File: src/rtl/addsub_pkg.sv
// Shared types and constants for the byte-serial adder/subtractor.
package addsub_pkg;

  localparam int BYTE_W = 8;

  typedef enum logic [1:0] {
    IDLE = 2'd0,
    RUN  = 2'd1,
    DONE = 2'd2
  } state_t;

endpackage

File: src/rtl/byte_addsub.sv
// One 8-bit add/subtract slice; c7 (carry into the MSB) only with ADDSUB_SEQ_OVF_EN.
import addsub_pkg::*;

module byte_addsub (
  input  logic [BYTE_W-1:0] a,
  input  logic [BYTE_W-1:0] b,
  input  logic              cin,
  input  logic              sub,
  output logic [BYTE_W-1:0] sum,
  output logic              cout
`ifdef ADDSUB_SEQ_OVF_EN
  ,
  output logic              c7
`endif
);

  logic [BYTE_W-1:0] w_bx;
  logic [BYTE_W-1:0] w_lo;
  logic [1:0]        w_hi;

  assign w_bx = b ^ {BYTE_W{sub}};
  // Split at bit 7 so the carry into the MSB is visible.
  assign w_lo = {1'b0, a[BYTE_W-2:0]} + {1'b0, w_bx[BYTE_W-2:0]}
              + {{(BYTE_W-1){1'b0}}, cin};
  assign w_hi = {1'b0, a[BYTE_W-1]} + {1'b0, w_bx[BYTE_W-1]}
              + {1'b0, w_lo[BYTE_W-1]};
  assign sum  = {w_hi[0], w_lo[BYTE_W-2:0]};
  assign cout = w_hi[1];

`ifdef ADDSUB_SEQ_OVF_EN
  assign c7 = w_lo[BYTE_W-1];
`endif

endmodule

File: src/rtl/addsub_seq.sv
// Byte-serial adder/subtractor, one byte per cycle through a shared slice.
// Define ADDSUB_SEQ_OVF_EN to add the registered signed-overflow output ovf.
import addsub_pkg::*;

module addsub_seq #(
  parameter int NBYTES = 4
) (
  input  logic                    clk,
  input  logic                    rst_n,
  input  logic                    in_valid,
  output logic                    in_ready,
  input  logic [8*NBYTES-1:0]     op_a,
  input  logic [8*NBYTES-1:0]     op_b,
  input  logic                    sub,
  output logic                    out_valid,
  input  logic                    out_ready,
  output logic [8*NBYTES-1:0]     result,
  output logic                    cout
`ifdef ADDSUB_SEQ_OVF_EN
  ,
  output logic                    ovf
`endif
);

  localparam int W  = 8 * NBYTES;
  localparam int IW = (NBYTES > 1) ? $clog2(NBYTES) : 1;

  state_t            r_state;
  logic [W-1:0]      r_a;
  logic [W-1:0]      r_b;
  logic              r_sub;
  logic [IW-1:0]     r_idx;
  logic              r_carry;
  logic [W-1:0]      r_result;
  logic              r_cout;

  logic [BYTE_W-1:0] w_a;
  logic [BYTE_W-1:0] w_b;
  logic [BYTE_W-1:0] w_sum;
  logic              w_cout;
  logic              w_last;

  assign w_a    = r_a[r_idx*BYTE_W +: BYTE_W];
  assign w_b    = r_b[r_idx*BYTE_W +: BYTE_W];
  assign w_last = (r_idx == IW'(NBYTES - 1));

`ifdef ADDSUB_SEQ_OVF_EN
  logic w_c7;
  logic r_ovf;
  assign ovf = r_ovf;
`endif

  byte_addsub u_slice (
    .a    (w_a),
    .b    (w_b),
    .cin  (r_carry),
    .sub  (r_sub),
    .sum  (w_sum),
    .cout (w_cout)
`ifdef ADDSUB_SEQ_OVF_EN
    ,
    .c7   (w_c7)
`endif
  );

  assign in_ready  = (r_state == IDLE);
  assign out_valid = (r_state == DONE);
  assign result    = r_result;
  assign cout      = r_cout;

  always_ff @(posedge clk or negedge rst_n) begin
    if (!rst_n) begin
      r_state  <= IDLE;
      r_a      <= '0;
      r_b      <= '0;
      r_sub    <= 1'b0;
      r_idx    <= '0;
      r_carry  <= 1'b0;
      r_result <= '0;
      r_cout   <= 1'b0;
`ifdef ADDSUB_SEQ_OVF_EN
      r_ovf    <= 1'b0;
`endif
    end else begin
      unique case (r_state)
        IDLE: begin
          if (in_valid) begin
            r_a     <= op_a;
            r_b     <= op_b;
            r_sub   <= sub;
            r_idx   <= '0;
            r_carry <= sub;
            r_state <= RUN;
          end
        end
        RUN: begin
          r_result[r_idx*BYTE_W +: BYTE_W] <= w_sum;
          r_carry <= w_cout;
          if (w_last) begin
            r_cout  <= w_cout;
`ifdef ADDSUB_SEQ_OVF_EN
            r_ovf   <= w_c7 ^ w_cout;
`endif
            r_state <= DONE;
          end else begin
            r_idx <= r_idx + 1'b1;
          end
        end
        DONE: begin
          if (out_ready) r_state <= IDLE;
        end
        default: r_state <= IDLE;
      endcase
    end
  end

endmodule

File: config.mk
export PLATFORM = asap7
export DESIGN_NAME = addsub_seq
export DESIGN_NICKNAME = d
export VERILOG_FILES = /design/src/rtl/addsub_pkg.sv /design/src/rtl/byte_addsub.sv /design/src/rtl/addsub_seq.sv
export SDC_FILE = /design/constraint.sdc
export NUM_CORES = 1
export LEC_CHECK = 0
export ABC_CLOCK_PERIOD_IN_PS = 857
export BUFFER_PORTS_ARGS = -buffer_cell BUFx3_ASAP7_75t_R
export CAP_MARGIN = 20
export CORE_AREA = 1 1 15.4 15.6
export CORNER = WC
export CTS_BUF_LIST = BUFx4_ASAP7_75t_R BUFx8_ASAP7_75t_R BUFx16f_ASAP7_75t_R
export DETAILED_ROUTE_END_ITERATION = 6
export DIE_AREA = 0 0 16.4 16.6
export GPL_TIMING_DRIVEN = 1
export SETUP_SLACK_MARGIN = 30.0
export SYNTH_ARGS = -nofsm -noshare
export SYNTH_HDL_FRONTEND = slang
export SYNTH_SLANG_ARGS = --single-unit
File: constraint.sdc
# times in ps, capacitances in fF
create_clock -name clk -period 857 [get_ports clk]
set_clock_uncertainty 10 [all_clocks]
set_input_delay 42.85 -clock clk [delete_from_list [all_inputs] [get_ports clk]]
set_output_delay 42.85 -clock clk [all_outputs]
set_load 3 [all_outputs]
==> results of run 1 <==
==> cells in the mapped netlist, drive strengths merged <==
cell,count
INV,65
BUF,36
MAJ,4
AO32,3
NAND2,49
NOR2,74
AO221,2
AO22,2
OA211,22
FA,3
OAI22,2
OAI21,11
AOI21,4
DFFASRHQN,103
OR2,21
TIEHI,1
AOI211,2
XNOR2,17
OR3,9
XOR2,1
AND3,4
AND2,16
AO211,3
OA21,32
AO21,84
==> cells by family after synthesis <==
kind of cell,after synthesis,share of synthesized area
adder cells (fa/ha/maj),7,0.01397
XOR/XNOR,18,0.03600
buffers and inverters,101,0.07290
flip-flops,103,0.4797
other,1,0.0005373
AO/OA/AOI/OAI,167,0.2110
AND/OR/NAND/NOR,173,0.1859
==> path summary, 6_finish.rpt <==
path	startpoint	to	slack, ps	cells after the start
max in group asynchronous	rst_n	r_b[5]	722	4
min in group asynchronous	rst_n	r_a[7]	20	4
setup / recovery	r_idx[0]	result[7]	56	17
hold / removal	op_b[30]	r_b[30]	6	4
setup reg to reg	r_idx[0]	result[7]	56	17
hold reg to reg	result[7]	result[7]	78	1
==> routing by layer <==
layer,track usage,part of all wire
M2,0.1888,0.39
M3,0.1587,0.49
M7,0,0
M6,0,0
M4,0.02234,0.083
M5,0.02580,0.033
==> critical path, stage by stage, from the launching register on <==
cell,delay [ps]
DFFASRHQNx1,101
BUFx3,43
NAND2x1,19
OA211x2,40
AO21x1,26
XNOR2x2,58
FAx1,40
INVx1,33
OR3x1,48
MAJx2,43
AO32x1,55
AO32x1,47
AND3x1,27
AOI211x1,30
FAx1,68
BUFx3,41
NOR2x1,18
AOI21x1,24
==> state kept, by name (all words and copies together) (netlist names) <==
signal,count
result,32
r_idx,2
r_b,32
r_carry,1
r_state,2
r_a,32
r_sub,1
cout,1
==> timing repair <==
| item | 4_1_cts | 5_1_grt |
|---|---|---|
| setup buffers | 2 | 2 |
| endpoints found under the hold margin | 121 | 19 |
| pin swaps | 1 | 2 |
| setup endpoints to repair | 4 | 4 |
| hold buffers | 137 | 19 |
| cloned | 0 | 0 |
==> per-stage QoR <==
step,instances,hold slack (ps)
CTS,1012,1.638
floorplan,672,4.602
detailed placement,857,67.24
finish,1033,6.154
global route,1033,0.01281
global placement,857,66.89
==> layout by cell type (no fill, tap or decap) <==
| cell | synthesis | final |
|---|---|---|
| AND3x1 | 4 | 4 |
| OR2x2 | 21 | 21 |
| INVx1 | 63 | 63 |
| INVx6 | 0 | 2 |
| AO221x1 | 2 | 2 |
| AND2x2 | 16 | 16 |
| BUFx6f | 0 | 1 |
| BUFx8 | 0 | 2 |
| INVx4 | 0 | 2 |
| NOR2x1 | 74 | 74 |
| AO21x1 | 84 | 84 |
| FAx1 | 3 | 3 |
| OR3x1 | 9 | 9 |
| OAI22x1 | 2 | 2 |
| INVx2 | 2 | 2 |
| OAI21x1 | 11 | 11 |
| TIEHIx1 | 1 | 103 |
| BUFx3 | 4 | 109 |
| OA21x2 | 32 | 32 |
| DFFASRHQNx1 | 103 | 103 |
| MAJx2 | 4 | 4 |
| BUFx4 | 0 | 11 |
| OA211x2 | 22 | 22 |
| XNOR2x1 | 3 | 3 |
| AO211x2 | 3 | 3 |
| AOI211x1 | 2 | 2 |
| XNOR2x2 | 14 | 14 |
| XOR2x2 | 1 | 1 |
| AO22x1 | 2 | 2 |
| AO32x1 | 3 | 3 |
| INVx5 | 0 | 1 |
| BUFx2 | 30 | 163 |
| AOI21x1 | 4 | 4 |
| NAND2x1 | 49 | 49 |
==> final cells by class <==
type / instances / share of cell area
multi-input combinational: 365 / 0.3324
timing repair buffer: 275 / 0.1996
clock buffer: 11 / 0.01092
inverter: 65 / 0.02625
sequential: 103 / 0.3568
tap: 106 / 0.02824
tie: 103 / 0.04117
clock inverter: 5 / 0.004663
==> results.toml, run 1 <==
[run_status]
run_status = "finished, final reports clean"

[synthesis]
synth-seq-cells = 103
synth_area_leaders = "DFFASRHQNx1, AO21x1, NOR2x1"
synth_area_leader_cell = "DFFASRHQNx1"
synth_top_area_frac = 0.4797
syn_avg_cell_area_um2 = 0.1428
syn_area_um2 = 81.40
yosysWarnings = 1
synthCells = 570
synth.distinct_cells = 29
yosysSeqAreaShare = 0.4797

[placed_design]
globalplace.congestion = 0.5586
port_buffers = 103
dpl_cell_area_um2 = 95.92
dp_slack_ps = -3.417
hpwl_um = 1253

[floorplan]
io_pins = 104
start_util = 0.3960
die_h_um = 16.60
core_um2 = 205.5
die_w_um = 16.40
rows = 53
die_area_um2 = 272.2

[sta]
fmax_mhz = 1248
fin_crit_ps = 801.5
setup_viol = 0
rsz0062_at_grt = "yes"
finalHoldViolations = 0
slew_violations = 0
layout_setup_ws_ps = 55.51
min_period_over_period = 0.9352
worst_pin_slew_ps = 298.9
setup_tns_ps = 0
slew_headroom = 0.06587

[grt]
grt_max_degree = 90
gr-total-overflow = 0
track_usage = 0.08060
grt_pass1_wl_um = 2875
grt_pass1_vias = 5924

[setup_path]
cp-start-kind = "flip-flop"
critical_path_required_ps = 915
cp_max_fo = 5
crit_type = "flip-flop to flip-flop"
critical_path_arrival_ps = 860
worstSetupEndpointType = "flip-flop"

[detailed_routing]
drc = 0
wl_m4_um = 145
vias_per_cell = 5.990
drtAntennaViolNets = 0
wl_m2_um = 678
vias = 6188
dr.pass1.iters = 4
wl_m3_um = 863
drt_iter0_drc = 191
avgRoutedWirePerCell_um = 1.690
totalWireLength_um = 1746

[clock_tree]
cts_buffers = 9
cts-htree-levels = 3
clock_path_buffers = 2
worstSkewPairLatency_ps = 99
clk_pin_slew_ps = 48
cts_tree = "done"
clock_sinks = 103
cts-root-buf = "BUFx4"

[hold_path]
hp-class = "input pin to flip-flop"

[cells_and_area]
multi_input_area_um2 = 36.38
fin_util = 0.5324
regArea_um2 = 39.05
design_area_um2 = 109.4
drive_above_1_share = 0.4380
final_nets = 994
num-fill-cells = 1107
syn2layout_area_growth_pct = 34.44
antenna_cells = 0

[run]
cap_violations = 0
Power of run 1 is not shown: default switching activity piles up to over one toggle a cycle in this logic, so the estimate is an artifact.
==> run 2: changes to the inputs <==
--- a/config.mk
+++ b/config.mk
@@ -5,7 +5,7 @@
 export SDC_FILE = /design/constraint.sdc
 export NUM_CORES = 1
 export LEC_CHECK = 0
-export ABC_CLOCK_PERIOD_IN_PS = 857
+export ABC_CLOCK_PERIOD_IN_PS = 730
 export BUFFER_PORTS_ARGS = -buffer_cell BUFx3_ASAP7_75t_R
 export CAP_MARGIN = 20
 export CORE_AREA = 1 1 15.4 15.6
==> constraint.sdc (replaced) <==
# times in ps, capacitances in fF
create_clock -name clk -period 730 [get_ports clk]
set_clock_uncertainty 10 [all_clocks]
set_input_delay 36.5 -clock clk [delete_from_list [all_inputs] [get_ports clk]]
set_output_delay 36.5 -clock clk [all_outputs]
set_load 3 [all_outputs]
==> run 2 against run 1 <==
  * The flow now finishes with violations (negative setup slack)
  * Final cell count rose by 7.4%
  * Cell area grew 5.2%
  * Core utilization increased by 2.8 points
  * Worst hold slack got worse by 1.2 ps
  * Die area unchanged
  * Sequential cell count unchanged
  * Critical path depth unchanged
  * Routed wire length up 4.8%
==> results.toml, run 2 (same netlist as run 1, synthesis figures left out) <==
[grt]
grt_busiest_layer = "M2"
grt_pass1_vias = 6295
use_m3 = 0.1693
gr-total-overflow = 0
grt_max_degree = 75
grt_pass1_wl_um = 2982
m2_usage = 0.1939
use_m4 = 0.02234
track_usage = 0.08401

[setup_path]
slowest_stage = "DFFASRHQNx1"
r2r_end = "result[7]"
crit_type = "flip-flop to flip-flop"
critical_path_required_ps = 785
max_stage_delay_ps = 101
worst_r2r_startpoint = "r_idx[0]"
cp_max_fo = 7
r2r_cells = 17
reg2reg_slack_ps = -65
cp-start-kind = "flip-flop"
cp_cell_sequence = "BUFx6f -> OR2x2 -> OAI21x1 -> AO21x1 -> XNOR2x2 -> FAx1 -> INVx1 -> OR3x1 -> MAJx2 -> AO32x1 -> AO32x1 -> AND3x1 -> AOI211x1 -> FAx1 -> BUFx3 -> NOR2x1 -> AOI21x1"
critical_path_arrival_ps = 850
crit_buf_inv = 3
worstSetupEndpointType = "flip-flop"
cp_top_family = "compound AO/OA/AOI/OAI gates"

[run]
cap_violations = 0

[cells_and_area]
syn2layout_area_growth_pct = 41.47
drive_above_1_share = 0.4806
mostFrequentLayoutCell = "BUFx2"
mostFrequentLayoutCells = "BUFx2, BUFx3, DFFASRHQNx1, TIEHIx1, AO21x1"
antenna_cells = 0
fin_cells = 1109
final_nets = 1070

[clock_tree]
cts_tree = "done"
cts-root-buf = "BUFx4"
clock_path_buffers = 2
clock_sinks = 103
cts-htree-levels = 3
cts_buffers = 9
worstSkewPairLatency_ps = 99
clk_pin_slew_ps = 45

[floorplan]
die_area_um2 = 272.2
start_util = 0.3960
rows = 53
die_h_um = 16.60
core_um2 = 205.5
io_pins = 104
die_w_um = 16.40

[placed_design]
globalplace.congestion = 0.5595
post-place-cells = 895
hpwl_um = 1274
port_buffers = 103

[run_status]
violations = "negative setup slack"
run_status = "finished with violations"

[sta]
slew_violations = 0
slew_headroom = 0.3317
worst_pin_slew_ps = 213.9
setup_viol = 17
min_period_over_period = 1.089
hold_slack_ps = 4.999
finalHoldViolations = 0
layout_setup_ws_ps = -65.02
fmax_mhz = 1258
fin_crit_ps = 795.0
rsz0062_at_grt = "yes"

[detailed_routing]
drtAntennaViolNets = 0
vias_per_cell = 5.793
vias = 6424
dr.pass1.iters = 4
wl_m4_um = 155
wl_m3_um = 926
drt_iter0_drc = 156
avgRoutedWirePerCell_um = 1.650
totalWireLength_um = 1830
drc = 0
wl_m2_um = 684

[hold_path]
whs_path_depth = 4
hp-class = "input pin to flip-flop"
whs_endpoint = "r_a[27]"
worstHoldStart = "op_a[27]"
run 2: cell count changes in the layout (fill, tap and decap cells not counted), sizes merged:
cell / delta
BUF: +78
INV: -2
run 2: layout make-up:
cell class                      count  area, µm²
Tap cell                          106      3.091
Sequential cell                   103      39.05
Inverter                           65      2.872
Fill cell                        1086      90.40
Tie cell                          103      4.505
Timing Repair Buffer              351      27.64
Multi-Input combinational cell    365      36.38
Clock buffer                       13      1.400
Clock inverter                      3     0.2187
run 2: tightest hold or removal path, stage by stage:
cell    delay, ps
BUFx2          23
BUFx3          24
BUFx2          26
AO21x1         30
run 2: metrics by stage:
stage	area, µm²	setup WS [ps]	setup TNS [ps]	utilization
2_1_floorplan	86.37	-167.7	-757.7	-
3_3_place_gp	98.82	-98.30	-365.8	0.4808
3_5_place_dp	98.82	-110.7	-436.5	0.4808
4_1_cts	113.4	-64.37	-557.7	0.5516
5_1_grt	115.2	-99.14	-1162	0.5602
6_report	115.2	-65.02	-607.9	0.5602
run 2: per-layer routing:
layer,up-vias,share of wire
M7,-,0
M6,0,0
M5,0,0.035
M4,54,0.085
M3,314,0.51
M2,3475,0.37
M1,2581,-
run 2: worst max path at each step:
stage | from | slack, ps | cells past startpoint | endpoint
floorplan | r_idx[0] | -168 | 19 | result[7]
global route | r_idx[0] | -99 | 17 | result[7]
finish | r_idx[0] | -65 | 17 | result[7]
detailed placement | r_idx[0] | -111 | 15 | result[7]
CTS | r_idx[0] | -64 | 17 | result[7]
global placement | r_idx[0] | -98 | 15 | result[7]
run 2: repair_timing:
action	4_1_cts	5_1_grt
gates cloned	0	0
pin swaps	7	5
endpoints found under the setup margin	10	22
setup buffers	8	1
hold endpoints to repair	123	23
hold buffers	166	23
Power of run 2 is left out for the same reason.
==> run 3: changes to the inputs <==
--- a/config.mk
+++ b/config.mk
@@ -14,6 +14,7 @@
 export DETAILED_ROUTE_END_ITERATION = 6
 export DIE_AREA = 0 0 16.4 16.6
 export GPL_TIMING_DRIVEN = 1
+export REMOVE_ABC_BUFFERS = 1
 export SETUP_SLACK_MARGIN = 30.0
 export SYNTH_ARGS = -nofsm -noshare
 export SYNTH_HDL_FRONTEND = slang
==> run 3 against run 2 <==
  * The flow still finishes with violations (negative setup slack)
  * Global-route usage is 0.52 points lower
  * Non-clock buffer count is 1 higher
  * Core utilization is 0.099 points lower
  * Routed wire length is 4.5% lower
  * Critical path depth stayed put
  * Via count is 0.30% higher
  * Critical path type unchanged
  * First-iteration DRC count is 30% lower
  * Worst setup slack worse by 8.6 ps
  * Count of clock-buffer cells in the layout is 3 lower
  * Cell area is 0.18% lower
==> results.toml, run 3 (same netlist as run 1, synthesis figures left out) <==
[setup_path]
worstSetupEndpointType = "flip-flop"
cp_max_fo = 5
r2r_cells = 17
crit_buf_inv = 3
max_stage_delay_ps = 102
critical_path_required_ps = 785
reg2reg_slack_ps = -74
worst_r2r_startpoint = "r_idx[0]"
cp_top_family = "compound AO/OA/AOI/OAI gates"
cp_cell_sequence = "BUFx3 -> OR2x2 -> OAI21x1 -> AO21x1 -> XNOR2x2 -> FAx1 -> INVx1 -> OR3x1 -> MAJx2 -> AO32x1 -> AO32x1 -> AND3x1 -> AOI211x1 -> FAx1 -> BUFx3 -> NOR2x1 -> AOI21x1"
cp-start-kind = "flip-flop"
crit_type = "flip-flop to flip-flop"
critical_path_arrival_ps = 858
r2r_end = "result[7]"
slowest_stage = "DFFASRHQNx1"

[detailed_routing]
vias_per_cell = 5.815
drtAntennaViolNets = 0
vias = 6443
dr.pass1.iters = 3
totalWireLength_um = 1747
drt_iter0_drc = 109
drc = 0
avgRoutedWirePerCell_um = 1.577

[floorplan]
core_um2 = 205.5
die_area_um2 = 272.2
start_util = 0.3960
rows = 53
io_pins = 104
die_w_um = 16.40
die_h_um = 16.60

[hold_path]
hp-class = "input pin to flip-flop"
worstHoldStart = "op_a[0]"
whs_path_depth = 4
whs_endpoint = "r_a[0]"

[clock_tree]
clk_pin_slew_ps = 43
clock_path_buffers = 2
clock_sinks = 103
cts_buffers = 9
cts-root-buf = "BUFx4"
cts-htree-levels = 3
cts_tree = "done"
worstSkewPairLatency_ps = 96

[placed_design]
port_buffers = 103
dp_slack_ps = -140.2
hpwl_um = 1201
globalplace.congestion = 0.5282

[sta]
worst_pin_slew_ps = 271.6
slew_violations = 0
layout_setup_ws_ps = -73.58
setup_viol = 6
min_period_over_period = 1.101
rsz0062_at_grt = "yes"
finalHoldViolations = 0
slew_headroom = 0.1512
fmax_mhz = 1244
fin_crit_ps = 803.6

[cells_and_area]
mostFrequentLayoutCells = "BUFx2, BUFx3, DFFASRHQNx1, TIEHIx1, AO21x1"
final_nets = 1071
drive_above_1_share = 0.4800
mostFrequentLayoutCell = "BUFx2"
syn2layout_area_growth_pct = 41.21
num-fill-cells = 1113
antenna_cells = 0

[run]
cap_violations = 0

[grt]
grt_pass1_vias = 6247
gr-total-overflow = 0
track_usage = 0.07877
grt_pass1_wl_um = 2867
grt_max_degree = 78

[run_status]
run_status = "finished with violations"
violations = "negative setup slack"
## run 3: changes by cell type in the layout (fill, tap and decap cells not counted), sizes merged
cell / delta
BUF: -2
INV: +1
## run 3: worst min-delay path, cell delays in order
cell    delay [ps]
BUFx2           23
BUFx3           24
BUFx2           26
AO21x1          30
## run 3: how the worst max path moves through the flow
stage                     slack [ps]      from        end  cells past startpoint
after floorplan                 -442  r_idx[0]  result[7]                     15
after global placement          -121  r_idx[0]  result[7]                     15
after detailed placement        -140  r_idx[0]  result[7]                     15
after CTS                        -77  r_idx[0]  result[7]                     16
after global routing             -99  r_idx[0]  result[7]                     17
final                            -74  r_idx[0]  result[7]                     17
## run 3: final cells by class
type | count | area [µm²] | share of cell area
clock buffers | 10 | 1.021 | 0.008879
multi-input cells | 365 | 36.38 | 0.3165
repair buffers | 352 | 27.75 | 0.2414
flip-flops and latches | 103 | 39.05 | 0.3397
well taps | 106 | 3.091 | 0.02689
clock inverters | 4 | 0.2916 | 0.002537
tie cells | 103 | 4.505 | 0.03919
inverters | 65 | 2.872 | 0.02499
## run 3: per-layer routing
metal / wire [µm] / vias up / GRT usage
M7: 0 / - / 0
M6: 0 / 0 / 0
M5: 57 / 0 / 0.02492
M4: 132 / 46 / 0.02277
M3: 846 / 272 / 0.1534
M2: 710 / 3547 / 0.1858
M1: - / 2578 / -
## run 3: repair_timing
| action | CTS | global route |
|---|---|---|
| setup buffers | 3 | 3 |
| hold buffers | 159 | 36 |
| setup endpoints to repair | 14 | 18 |
| endpoints found under the hold margin | 107 | 37 |
| pin swaps | 10 | 4 |
## run 3: through the flow
stage	TNS, ps	instances	area (µm²)	hold WS, ps	util
after global routing	-389.3	1108	114.9	-1.554	0.5592
after global placement	-445.2	893	98.71	60.57	0.4802
after floorplan	-26321	636	82.80	-1.748	-
after CTS	-274.3	1069	111.9	0.1602	0.5445
final	-252.6	1108	114.9	4.949	0.5592
after detailed placement	-542.5	893	98.71	60.95	0.4802
Power of run 3 is left out for the same reason.
